<file path="config.mk">
export PLATFORM = asap7
export DESIGN_NAME = instr_loader
export DESIGN_NICKNAME = d
export VERILOG_FILES = /design/src/rtl/instr_loader.sv
export SDC_FILE = /design/constraint.sdc
export NUM_CORES = 1
export LEC_CHECK = 0
export BUFFER_PORTS_ARGS = -buffer_cell BUFx2_ASAP7_75t_R
export CAP_MARGIN = 20
export CORE_UTILIZATION = 59
export CORNER = BC
export CTS_BUF_LIST = BUFx8_ASAP7_75t_R
export DETAILED_ROUTE_END_ITERATION = 16
export PLACE_DENSITY = 0.83
export SETUP_SLACK_MARGIN = 20.0
export SYNTH_ARGS = -nofsm -noshare
export SYNTH_HDL_FRONTEND = slang
export SYNTH_SLANG_ARGS = --single-unit
</file>
<file path="constraint.sdc">
# times in ps, capacitances in fF
create_clock -name clk -period 270 [get_ports clk]
set_clock_uncertainty 20 [all_clocks]
set_input_delay 0 -clock clk [delete_from_list [all_inputs] [get_ports clk]]
set_output_delay 0 -clock clk [all_outputs]
set_load 5 [all_outputs]
</file>
<file path="src/rtl/instr_loader.sv">
// Byte-stream program loader: LEN, (LEN+1) x {LO,HI}, CSUM -> one instruction RAM write per word, one cycle after its HI byte.
// Core released one cycle after a matching CSUM; in_ready is decoded from state only, so stalled bytes are never consumed.
module instr_loader #(
  parameter int AW = 8,
  parameter int IW = 9
) (
  input  logic          clk,
  input  logic          reset,
  input  logic          start,
  input  logic          in_valid,
  input  logic [7:0]    in_byte,
  output logic          in_ready,
  output logic          wr_en,
  output logic [AW-1:0] wr_addr,
  output logic [IW-1:0] wr_data,
  output logic          core_reset,
  output logic          load_done,
  output logic          error
);

  typedef enum logic [2:0] {IDLE, HDR, LO, HI, WRITE, CSUM, DONE, ERR} state_t;

  state_t        state, nextState;
  logic [AW-1:0] len, cnt;
  logic [7:0]    lo, xorAcc;
  logic          hi;
  logic          xfer;

  assign xfer    = in_valid & in_ready;
  assign wr_addr = cnt;
  assign wr_data = IW'({hi, lo});

  always_ff @(posedge clk or posedge reset) begin
    if (reset) begin
      state  <= IDLE;
      len    <= '0;
      cnt    <= '0;
      lo     <= '0;
      hi     <= 1'b0;
      xorAcc <= '0;
    end else begin
      state <= nextState;
      case (state)
        IDLE, DONE, ERR: if (start) xorAcc <= '0;
        HDR: if (xfer) begin
          len    <= AW'(in_byte);
          cnt    <= '0;
          xorAcc <= xorAcc ^ in_byte;
        end
        LO: if (xfer) begin
          lo     <= in_byte;
          xorAcc <= xorAcc ^ in_byte;
        end
        HI: if (xfer && in_byte[7:1] == 7'd0) begin
          hi     <= in_byte[0];
          xorAcc <= xorAcc ^ in_byte;
        end
        // Compare before increment so a 256-word load stops at the last address.
        WRITE: if (cnt != len) cnt <= cnt + AW'(1);
        default: ;
      endcase
    end
  end

  always_comb begin
    nextState  = state;
    in_ready   = 1'b0;
    wr_en      = 1'b0;
    core_reset = 1'b1;
    load_done  = 1'b0;
    error      = 1'b0;
    case (state)
      IDLE: if (start) nextState = HDR;
      HDR: begin
        in_ready = 1'b1;
        if (xfer) nextState = LO;
      end
      LO: begin
        in_ready = 1'b1;
        if (xfer) nextState = HI;
      end
      HI: begin
        in_ready = 1'b1;
        if (xfer) nextState = (in_byte[7:1] != 7'd0) ? ERR : WRITE;
      end
      WRITE: begin
        wr_en     = 1'b1;
        nextState = (cnt == len) ? CSUM : LO;
      end
      CSUM: begin
        in_ready = 1'b1;
        if (xfer) nextState = (in_byte == xorAcc) ? DONE : ERR;
      end
      DONE: begin
        load_done  = 1'b1;
        core_reset = 1'b0;
        if (start) nextState = HDR;
      end
      ERR: begin
        error = 1'b1;
        if (start) nextState = HDR;
      end
      default: nextState = IDLE;
    endcase
  end

endmodule

</file>
Word-level counts from Yosys, hierarchy flattened
Cells that the tools add are included.
- bits in registers: 36
- input bits: 12
- logic and storage cells: 63
- multiplexer cells: 21
- equality and inequality tests: 18
- reductions and logical operators: 15
- bitwise logic cells: 2
- add/subtract/negate cells: 1
- operators by type and width (kind ; count):
    2-to-1 mux 8 bit ; 5
    one-hot mux 8 bit (3 select lines) ; 1
    2-to-1 mux 3 bit ; 6
    one-hot mux 3 bit (6 select lines) ; 1
    == test 8 bit ; 2
    one-hot mux 8 bit (2 select lines) ; 1
    == test 3 bit (second input constant) ; 4
    != test 2 bit (second input constant) ; 6
    adder 8 x 1 -> 8 bit (second input constant) ; 1
    != test 8 bit ; 1
    XOR 8 bit ; 1
    logical NOT 7 bit ; 1
    nonzero test 7 bit ; 1
    == test 3 x 2 -> 1 bit (second input constant) ; 2
    2-to-1 mux 1 bit ; 6
    AND reduction 2 bit ; 3
    AND reduction 5 bit ; 1
    != test 2 x 1 -> 1 bit (second input constant) ; 2
    AND reduction 4 bit ; 1
    OR reduction 4 bit ; 1
    == test 3 x 1 -> 1 bit (second input constant) ; 1
    logical NOT 3 bit ; 1
    AND reduction 3 bit ; 1
    nonzero test 3 bit ; 1
    6 further kinds ; 6

Depth between registers and ports, before layout
Gate-level depths: netlist of the first run.
- depth after elaboration: 7
- gate-level depth with buffers: 7
- mapped depth without buffers: 5

Worst setup path before layout of the first run
No wires, ideal clock.
- path type: register to register
- start point: reg cnt[0], in the netlist wr_addr[0]
- end point: reg cnt[1], in the netlist wr_addr[1]
- stages on the path, launching flop included: 7
- path slack: 50.1 ps
- library setup time: 14.9 ps
- period minus slack after synthesis: 219.9 ps
- arrival: 185.0 ps
- data required time: 235.1 ps
- cells stage by stage: DFFASRHQNx1 -> XOR2x2 -> OR4x1 -> OA21x2 -> BUFx2 -> NAND2x1 -> AND3x1
- word-level cells in the longest chain between the ends: 3
- elaborated cells between the ends (all ways): 6
- classes of those cells: 1 x add/sub; 2 x eq/ne; 2 x mux; 1 x reduce/logical
- ends and longest elaborated chain (what ; RTL line ; source):
    start: declaration ; 24 ; logic [AW-1:0] len, cnt;
    start signal: assignment ; 59 ; WRITE: if (cnt != len) cnt <= cnt + AW'(1);
    adder 8 x 1 -> 8 bit / != test 8 bit (equally long branches) ; 59 ;
    2-to-1 mux 8 bit / != test 2 bit (equally long branches) ; - ;
    one-hot mux 8 bit (2 select lines) / AND reduction 3 bit (equally long branches) ; - ;
Parallel ways exist; a longest one is shown, timed or not. The select of a mux whose other input is x is not followed.
A chain may end at the register's enable or synchronous reset.

Final worst setup path of the first run
- start point: reg state[0]
- end point: reg lo[5]
- word-level cells in the longest chain between the ends: 5
- elaborated cells between the ends (all ways): 8
- classes of those cells: 4 x eq/ne; 1 x mux; 1 x bitwise; 2 x reduce/logical
- ends and longest elaborated chain (what ; RTL line ; source):
    start: declaration ; 23 ; state_t state, nextState;
    start signal: assignment ; 42 ; state <= nextState;
    == test 3 bit, or another cell as far along ; 72 ; case (state)
    OR reduction 4 bit (no line) ; - ;
    2-to-1 mux 1 bit ; 72 ;
    bitwise AND 1 bit ; 29 ; assign xfer = in_valid & in_ready;
    AND reduction 2 bit (no line) (*) ; - ;
    end signal: assignment ; 51 ; lo <= in_byte;
    end: declaration ; 25 ; logic [7:0] lo, xorAcc;
Mark *: on every way between the ends. The rest lies on a longest branch, timed or not.

==> impl_metrics.py, run 1 <==
metrics = {
    "floorplan": {
        "fp.dieH_microns": 9.30,
        "die_w_microns": 9.30,
        "core_area_sq_um": 50.8,
        "initial_core_util_pct": 61.9,
        "ioPinCount": 34,
        "die_area_sq_um": 86.5,
        "std_cell_rows": 26,
    },
    "timing": {
        "tns_ps": 0,
        "tightest_slew_ps": 97.6,
        "finalMaxSlewViolations": 0,
        "rsz0062_at_grt": "no",
        "layout_min_cycle_time_ps": 226,
        "finalCritPeriodShare_pct": 83.9,
        "worst_slack_ps": 43.5,
        "whs_ps": 0.996,
        "max_slew_margin_pct": 69.5,
        "fmaxAchievable_ghz": 4.42,
        "finalSetupViolations": 0,
        "finalHoldViolations": 0,
    },
    "setup_path": {
        "crit_path_top_delay_cell": "OR3x1",
        "critPathKind": "reg2reg",
        "start_kind": "flop",
        "arrival_ps": 229,
        "cp-end-kind": "flop",
        "crit_buf_inv": 2,
        "required_ps": 273,
        "cpLargestDelayFamily": "simple AND/OR/NAND/NOR gates",
        "max_stage_delay_ps": 58,
        "cp_cell_sequence": "INVx1 -> OR3x1 -> NAND2x1 -> OA21x2 -> BUFx2",
        "crit_path_max_fanout": 14,
    },
    "finish": {
        "final_common_cell": "BUFx2",
        "finalNonFillerCells": 395,
        "fin_nets": 354,
        "antenna-diode-count": 0,
        "drive_gt1_share_pct": 44.3,
        "layout_common_cells": "75 x BUFx2, 36 x DFFASRHQNx1, 36 x TIEHIx1",
        "area_growth_pct": 29.9,
    },
    "power": {
        "peakVddDrop_mv": 6.96,
        "powerDensity_nw_per_um2": 26400,
        "p_comb_share_pct": 51.7,
        "seqPwrFrac_pct": 32.8,
        "clockPowerShare_pct": 15.5,
        "switching_power_w": 0.000421,
        "leakagePower_nw": 21.4,
        "internal_power_w": 0.000659,
        "switching_share_pct": 39.0,
        "p_total_w": 0.00108,
    },
    "clocking": {
        "htreeDepth": 2,
        "cts_sinks": 36,
        "clock_path_buffers": 2,
        "clkTransAtPathRegs_ps": 13,
        "cts_post_setup_buffers_inserted": 0,
        "cts-root-buf": "BUFx8",
        "cts_made_buffers": 5,
        "clock_latency_ps": 37,
        "cts_resized": 0,
        "cts_tree": "built",
    },
    "worst_hold_path": {
        "min-delay-path-class": "in2async",
    },
    "synth": {
        "ys_ff_latch": 36,
        "synth_comb_area_leader": "simple AND/OR/NAND/NOR gates",
        "yosysSeqAreaShare_pct": 43.4,
        "ys_warn_count": 1,
        "syn_area_sq_um": 31.4,
        "yosys.area_share.simple_pct": 24.6,
        "synth-compound-area-share_pct": 18.0,
        "syn-instance-count": 229,
        "syn_area_per_cell_sq_um": 0.137,
        "yosys.area_share.xor_xnor_pct": 6.63,
        "synth_fa_ha_area_share_pct": 0,
        "yosysUniqueCellTypes": 26,
    },
    "outcome": {
        "outcome": "finished, final reports clean",
    },
    "routing": {
        "via_per_inst": 6.32,
        "remaining_drc_errors": 0,
        "drt_iter0_drc": 45,
        "num_vias": 2496,
        "first_pass_iters": 4,
        "ant_nets": 0,
        "wl_per_cell_microns": 1.64,
        "drt_wl_total_microns": 649,
    },
    "grt": {
        "grt_pass1_vias": 2365,
        "grt_max_degree": 20,
        "grt_pass1_wl_mm": 1.07,
        "grt.overflow.total": 0,
        "globalRouteTotalUtil_pct": 9.56,
    },
    "place": {
        "io_buffers": 33,
        "placed_cells": 345,
        "dpl_worst_slack_ps": 51.6,
        "place_hpwl_microns": 430,
        "gp_congestion": 0.547,
    },
    "flow_run": {
        "drv_cap": 0,
    },
}
synth_stat cells:
cell type	instances	share of area (%)
AO32x1	1	0.37
DFFASRHQNx1	36	43
OA211x2	2	0.74
OR3x1	5	1.4
NOR2x1	16	4.5
XOR2x2	8	4.1
NAND2x1	26	7.2
XNOR2x2	5	2.6
BUFx2	9	2.1
TIEHIx1	1	0.14
OAI21x1	2	0.74
AO221x2	8	4.1
NOR3x1	1	0.51
OR2x2	1	0.28
INVx1	35	4.9
AOI21x1	5	1.9
AND3x1	12	3.3
OR5x1	5	1.9
AND2x2	12	3.3
OR3x4	2	0.83
OR4x2	1	0.37
AO21x1	7	1.9
BUFx3	1	0.28
OA21x2	24	7.8
AO221x1	1	0.46
OR4x1	3	0.97
worst min-delay path, delay by kind of cell:
kind                   cells  cell delay (ps)
buffers and inverters      6               79
path summary, 6_finish.rpt:
kind | depth (start not counted) | from | slack, ps | end
max | 5 | state[0] | 44 | lo[5]
min | 6 | reset | 1 | xorAcc[6]
max reg2reg | 5 | state[0] | 44 | lo[5]
min reg2reg | 2 | hi | 30 | hi
max in group asynchronous | 6 | reset | 206 | len[3]
min in group clk | 6 | in_valid | 2 | state[0]
sequential cells by signal (all words and copies together), names as in the netlist:
signal,cells
hi,1
xorAcc,8
wr_addr,8
state,3
lo,8
len,8
cell families after synthesis:
kind of cell    Yosys count
flops                    36
other cells               1
simple gates             84
xor+xnor                 13
compound gates           50
buf+inv                  45
per-stage QoR:
step	area [sq um]	utilization, %
floorplan	33.0	-
global placement	36.7	72.2
detailed placement	36.7	72.2
CTS	40.8	80.4
global route	40.8	80.4
finish	40.8	80.4
power groups by stage:
stage | sequential [W] | combinational (W) | clock, W
2_1_floorplan | 0.000347 | 0.000441 | 0
3_3_place_gp | 0.000356 | 0.000507 | 0
3_5_place_dp | 0.000357 | 0.000511 | 0
4_1_cts | 0.000353 | 0.000553 | 0.000167
5_1_grt | 0.000359 | 0.000579 | 0.000174
6_report | 0.000354 | 0.000559 | 0.000167
layer usage:
layer | GRT usage (%) | part of all wire [%] | wire length (microns) | vias up
M7 | 0 | 0 | 0 | -
M6 | 0 | 0 | 0 | 0
M5 | 2.01 | 2.8 | 18 | 0
M4 | 2.72 | 11 | 74 | 22
M3 | 20.3 | 51 | 330 | 171
M2 | 21.3 | 35 | 225 | 1358
M1 | - | - | - | 945
timing repair:
item,CTS,global route
hold buffers,42,0
hold endpoints to repair,47,0
endpoints found under the setup margin,0,0
layout make-up:
type                            count  area (sq um)
Clock inverter                      3         0.219
Tap cell                           52          1.52
Fill cell                         260          9.97
Multi-Input combinational cell    147          15.5
Timing Repair Buffer               81          5.99
Inverter                           35          1.53
Clock buffer                        5         0.875
Tie cell                           36          1.57
Sequential cell                    36          13.6
(Power assumes the default switching activity.)
==> inputs of run 2 (changes only) <==
--- a/config.mk
+++ b/config.mk
@@ -5,13 +5,14 @@
 export SDC_FILE = /design/constraint.sdc
 export NUM_CORES = 1
 export LEC_CHECK = 0
+export ABC_AREA = 1
 export BUFFER_PORTS_ARGS = -buffer_cell BUFx2_ASAP7_75t_R
 export CAP_MARGIN = 20
-export CORE_UTILIZATION = 59
+export CORE_UTILIZATION = 55
 export CORNER = BC
 export CTS_BUF_LIST = BUFx8_ASAP7_75t_R
 export DETAILED_ROUTE_END_ITERATION = 16
-export PLACE_DENSITY = 0.83
+export PLACE_DENSITY = 0.8
 export SETUP_SLACK_MARGIN = 20.0
 export SYNTH_ARGS = -nofsm -noshare
 export SYNTH_HDL_FRONTEND = slang
==> constraint.sdc (replaced) <==
# times in ps, capacitances in fF
create_clock -name clk -period 185 [get_ports clk]
set_clock_uncertainty 20 [all_clocks]
set_input_delay 0 -clock clk [delete_from_list [all_inputs] [get_ports clk]]
set_output_delay 0 -clock clk [all_outputs]
set_load 5 [all_outputs]
==> impl_metrics.py, run 2 <==
metrics = {
    "outcome": {
        "outcome": "finished with violations",
        "violations": "setup timing",
    },
    "routing": {
        "num_vias": 3138,
        "first_pass_iters": 2,
        "remaining_drc_errors": 0,
        "wl_per_cell_microns": 1.65,
        "drt_iter0_drc": 27,
        "via_per_inst": 5.94,
        "ant_nets": 0,
        "drt_wl_total_microns": 870,
    },
    "floorplan": {
        "std_cell_rows": 31,
        "core_area_sq_um": 70.5,
        "die_w_microns": 10.5,
        "ioPinCount": 34,
        "initial_core_util_pct": 55.9,
        "fp.dieH_microns": 10.5,
        "die_area_sq_um": 109,
    },
    "timing": {
        "finalCritPeriodShare_pct": 108,
        "worst_slack_ps": -14.6,
        "tns_ps": -299,
        "tightest_slew_ps": 97.9,
        "fmaxAchievable_ghz": 5.01,
        "finalMaxSlewViolations": 0,
        "rsz0062_at_grt": "yes",
        "max_slew_margin_pct": 69.4,
        "finalHoldViolations": 0,
        "layout_min_cycle_time_ps": 200,
        "finalSetupViolations": 36,
    },
    "synth": {
        "syn_area_sq_um": 39.4,
        "yosysSeqAreaShare_pct": 34.6,
        "synth_commonest_cells": "46 x NOR2x1, 44 x NAND2x1, 38 x INVx1",
        "synth_largest_area_cell": "DFFASRHQNx1",
        "ys_warn_count": 1,
        "synth_top_area_share_pct": 34.6,
        "yosysUniqueCellTypes": 27,
        "synth.most_common_cell": "NOR2x1",
        "ys.flop_type": "DFFASRHQNx1",
        "ys_top_cells_by_area": "DFFASRHQNx1 35%, NOR2x1 10%, NAND2x1 9.8%",
        "ys_ff_latch": 36,
        "syn_area_per_cell_sq_um": 0.133,
        "async_flop_share_pct": 100,
        "syn-instance-count": 296,
    },
    "clocking": {
        "clkTransAtPathRegs_ps": 12,
        "cts_tree": "built",
        "cts_made_buffers": 5,
        "cts_sinks": 36,
        "cts-root-buf": "BUFx8",
        "clock_path_buffers": 2,
        "clock_latency_ps": 37,
        "htreeDepth": 2,
    },
    "power": {
        "clockPowerShare_pct": 9.4,
        "switching_power_w": 0.00113,
        "p_comb_share_pct": 70.2,
        "p_total_w": 0.00261,
        "seqPwrFrac_pct": 20.3,
        "leakagePower_nw": 37.4,
        "powerDensity_nw_per_um2": 45600,
        "internal_power_w": 0.00148,
        "switching_share_pct": 43.3,
        "peakVddDrop_mv": 10.9,
    },
    "finish": {
        "layout_common_cells": "60 x BUFx2, 50 x BUFx3, 40 x NOR2x1",
        "antenna-diode-count": 0,
        "fin_nets": 477,
        "final_common_cell": "BUFx2",
        "drive_gt1_share_pct": 49.4,
        "area_growth_pct": 45.3,
    },
    "place": {
        "io_buffers": 33,
        "place_hpwl_microns": 537,
        "gp_congestion": 0.548,
    },
    "setup_path": {
        "required_ps": 188,
        "crit_path_max_fanout": 5,
        "regToRegEndpoint": "wr_addr[5]",
        "arrival_ps": 202,
        "reg2reg_depth": 9,
        "start_kind": "flop",
        "reg2reg_slack_ps": -15,
        "critPathKind": "reg2reg",
        "cp-end-kind": "flop",
        "rr_startpoint": "state[1]",
    },
    "grt": {
        "grt_pass1_wl_mm": 1.39,
        "grt_pass1_vias": 3058,
        "grt_max_degree": 37,
        "grt.overflow.total": 0,
        "globalRouteTotalUtil_pct": 9.82,
    },
    "flow_run": {
        "drv_cap": 0,
    },
    "worst_hold_path": {
        "min-delay-path-class": "in2async",
    },
}
## run 2: cell types whose count changed in the layout (fill, tap and decap cells not counted), moves of 9 or more
cell | previous run | this run
XNOR2x2 | 5 | 15
BUFx2 | 75 | 60
NAND3x1 | 0 | 11
BUFx6f | 0 | 29
NAND2x1 | 26 | 39
BUFx3 | 6 | 50
AND3x1 | 12 | 1
NOR2x1 | 16 | 40
OAI21x1 | 2 | 21
OA21x2 | 24 | 15
## run 2: metal layers
layer	global-route usage (%)	vias to the layer above	wire, microns
M1	-	1206	-
M2	19.2	1739	286
M3	23.4	166	489
M4	2.17	27	71
M5	2.26	0	22
M6	0	0	0
M7	0	-	0
## run 2: how the worst max path moves through the flow
stage / start / end / slack [ps] / depth (start not counted)
floorplan: state[1] / wr_addr[5] / -35 / 9
global route: state[1] / wr_addr[5] / -20 / 9
finish: state[1] / wr_addr[5] / -15 / 9
CTS: state[1] / xorAcc[2] / -12 / 9
detailed placement: state[1] / xorAcc[2] / -17 / 9
global placement: state[1] / xorAcc[1] / -15 / 9
## run 2: stage by stage
step | area, sq um | hold slack, ps | utilization (%) | worst slack [ps] | cells
after global placement | 48.3 | 0.982 | 68.6 | -15.4 | 456
final | 57.2 | 0.504 | 81.2 | -14.6 | 528
after detailed placement | 48.3 | 0.918 | 68.6 | -16.8 | 456
after floorplan | 41.3 | -17.1 | - | -34.7 | 331
after global routing | 57.2 | 2.70 | 81.2 | -20.1 | 528
after CTS | 55.4 | 0.386 | 78.6 | -12.3 | 518
## run 2: power groups by stage
stage | sequential (W) | clock, W | combinational, W
after detailed placement | 0.000546 | 0 | 0.00155
after global placement | 0.000543 | 0 | 0.00153
final | 0.000531 | 0.000246 | 0.00183
after floorplan | 0.000522 | 0 | 0.00122
after global routing | 0.000538 | 0.000254 | 0.00189
after CTS | 0.000531 | 0.000246 | 0.00176
## run 2: logic make-up after synthesis
family          Yosys count  synth area share, %
compound gates           54                 14.7
simple gates            121                 30.7
other cells               1                0.111
buf+inv                  56                 8.44
flops                    36                 34.6
xor+xnor                 28                 11.4
## run 2: timing repair
item / in CTS / in global routing
resized for setup: 51 / 21
hold buffers: 38 / 0
setup endpoints to repair: 46 / 47
hold endpoints to repair: 64 / 0
pin swaps: 17 / 16
gates cloned: 1 / 1
setup buffers: 15 / 9
## run 2: area by class of cell
cell class / instances / area [sq um]
repair buffers: 141 / 13.3
tie cells: 36 / 1.57
clock inverters: 3 / 0.219
fillers: 293 / 13.3
clock buffers: 5 / 0.875
flip-flops and latches: 36 / 13.6
well taps: 62 / 1.81
multi-input cells: 203 / 23.5
inverters: 42 / 2.23
## run 2: critical path, stage by stage, from the launching register on
cell and delay, ps:
DFFASRHQNx1 45, BUFx3 20, INVx5 8, NOR2x2 13
NAND2x2 18, INVx6 7, OAI21x1 10, BUFx6f 21
NAND3x2 8, NAND2x1 10
==> inputs of run 3 (changes only) <==
--- a/config.mk
+++ b/config.mk
@@ -8,11 +8,13 @@
 export ABC_AREA = 1
 export BUFFER_PORTS_ARGS = -buffer_cell BUFx2_ASAP7_75t_R
 export CAP_MARGIN = 20
-export CORE_UTILIZATION = 55
+export CORE_ASPECT_RATIO = 0.75
+export CORE_UTILIZATION = 65
 export CORNER = BC
 export CTS_BUF_LIST = BUFx8_ASAP7_75t_R
 export DETAILED_ROUTE_END_ITERATION = 16
-export PLACE_DENSITY = 0.8
+export PLACE_DENSITY = 0.89
+export RECOVER_POWER = 100
 export SETUP_SLACK_MARGIN = 20.0
 export SYNTH_ARGS = -nofsm -noshare
 export SYNTH_HDL_FRONTEND = slang
==> constraint.sdc (replaced) <==
# times in ps, capacitances in fF
create_clock -name clk -period 230 [get_ports clk]
set_clock_uncertainty 20 [all_clocks]
set_input_delay 0 -clock clk [delete_from_list [all_inputs] [get_ports clk]]
set_output_delay 0 -clock clk [all_outputs]
set_load 5 [all_outputs]
==> impl_metrics.py, run 3 (same netlist as run 2, synthesis figures left out) <==
metrics = {
    "outcome": {
        "outcome": "finished, final reports clean",
    },
    "routing": {
        "drt_wl_total_microns": 834,
        "wl_per_cell_microns": 1.78,
        "remaining_drc_errors": 0,
        "ant_nets": 0,
        "drt_iter0_drc": 82,
        "num_vias": 2948,
        "first_pass_iters": 3,
        "via_per_inst": 6.29,
    },
    "finish": {
        "antenna-diode-count": 0,
        "layout_common_cells": "77 x BUFx2, 45 x NOR2x1, 43 x NAND2x1",
        "area_growth_pct": 26.2,
        "fillerInstances": 242,
        "fin_nets": 432,
        "drive_gt1_share_pct": 39.2,
        "final_common_cell": "BUFx2",
    },
    "timing": {
        "max_slew_margin_pct": 61.8,
        "rsz0062_at_grt": "yes",
        "fmaxAchievable_ghz": 4.55,
        "finalCritPeriodShare_pct": 95.6,
        "tightest_slew_ps": 122,
        "finalMaxSlewViolations": 0,
        "whs_ps": 0.157,
        "layout_min_cycle_time_ps": 220,
        "tns_ps": 0,
        "finalSetupViolations": 0,
        "finalHoldViolations": 0,
    },
    "setup_path": {
        "rr_startpoint": "state[0]",
        "crit_path_max_fanout": 6,
        "crit_path_top_delay_cell": "DFFASRHQNx1",
        "critPathKind": "reg2reg",
        "regToRegEndpoint": "wr_addr[7]",
        "arrival_ps": 224,
        "cp.depth": 8,
        "reg2reg_depth": 8,
        "required_ps": 234,
        "cp-end-kind": "flop",
        "reg2reg_slack_ps": 10,
        "crit_buf_inv": 4,
        "cp_cell_sequence": "BUFx3 -> BUFx6f -> NAND2x1 -> INVx6 -> OAI21x1 -> BUFx3 -> NAND3x1 -> NAND2x1",
        "start_kind": "flop",
        "cpLargestDelayFamily": "buffers and inverters",
        "max_stage_delay_ps": 51,
    },
    "place": {
        "gp_congestion": 0.542,
        "io_buffers": 33,
        "place_hpwl_microns": 543,
    },
    "floorplan": {
        "std_cell_rows": 24,
        "ioPinCount": 34,
        "core_area_sq_um": 57.7,
        "die_w_microns": 11.0,
        "die_area_sq_um": 96.1,
        "fp.dieH_microns": 8.74,
        "initial_core_util_pct": 68.2,
    },
    "grt": {
        "grt_pass1_wl_mm": 1.30,
        "grt_max_degree": 37,
        "grt.overflow.total": 0,
        "globalRouteTotalUtil_pct": 10.5,
        "grt_pass1_vias": 2711,
    },
    "power": {
        "peakVddDrop_mv": 9.31,
        "powerDensity_nw_per_um2": 36500,
        "leakagePower_nw": 28.3,
    },
    "worst_hold_path": {
        "min-delay-path-class": "in2reg",
        "min_to": "len[1]",
        "hold_depth": 5,
        "hold_path_startpoint": "in_byte[1]",
    },
    "clocking": {
        "cts_tree": "built",
        "cts_made_buffers": 5,
        "clkTransAtPathRegs_ps": 12,
        "clock_path_buffers": 2,
        "cts-root-buf": "BUFx8",
        "clock_latency_ps": 36,
        "cts_sinks": 36,
        "htreeDepth": 2,
    },
    "flow_run": {
        "drv_cap": 0,
    },
}
run 3: worst max-delay path by stage:
stage | start | end | slack, ps
2_1_floorplan | state[1] | wr_addr[5] | 9
3_3_place_gp | state[2] | xorAcc[0] | 14
3_5_place_dp | state[2] | xorAcc[1] | 8
4_1_cts | state[1] | wr_addr[6] | 21
5_1_grt | state[0] | wr_addr[6] | 8
6_report | state[0] | wr_addr[7] | 10
run 3: layout make-up:
cell class / count / area, sq um / share of cell area (%)
tap: 48 / 1.40 / 2.82
multi-input combinational: 203 / 22.5 / 45.3
timing repair buffer: 96 / 7.48 / 15.0
tie: 36 / 1.57 / 3.17
sequential: 36 / 13.6 / 27.5
inverter: 42 / 2.01 / 4.05
clock inverter: 3 / 0.219 / 0.440
clock buffer: 5 / 0.875 / 1.76
run 3: per-layer routing:
layer	track usage (%)	wire length, microns	up-vias
M4	2.32	100	29
M7	0	0	-
M6	0	0	0
M3	21.8	426	214
M2	24.6	281	1586
M5	2.29	26	0
M1	-	-	1119
run 3: per-stage QoR:
step | utilization [%] | area, sq um | worst slack [ps] | power (W) | std cells
after floorplan | - | 41.0 | 9.40 | 0.00139 | 331
after detailed placement | 77.8 | 44.9 | 7.81 | 0.00153 | 414
after CTS | 85.5 | 49.3 | 21.4 | 0.00178 | 464
after global placement | 77.8 | 44.9 | 13.9 | 0.00152 | 414
final | 86.1 | 49.7 | 10.0 | 0.00181 | 469
after global routing | 86.1 | 49.7 | 7.61 | 0.00186 | 469
run 3: repair_timing:
action                     4_1_cts  5_1_grt
hold endpoints to repair        64        0
resized for setup                1        4
setup endpoints to repair       22       23
hold buffers                    36        0
setup buffers                    6        5
pin swaps                        0       11
run 3: where the power goes:
part | switching, W | total, W | internal [W]
Clock | 0.0000926 | 0.000197 | 0.000105
Sequential | 0.0000862 | 0.000435 | 0.000349
Combinational | 0.000656 | 0.00118 | 0.000526
run 3: worst register-to-register path: stages, from the launching register on:
cell and delay (ps):
DFFASRHQNx1 51, BUFx3 21, BUFx6f 13, NAND2x1 34
INVx6 13, OAI21x1 11, BUFx3 23, NAND3x1 10
NAND2x1 11
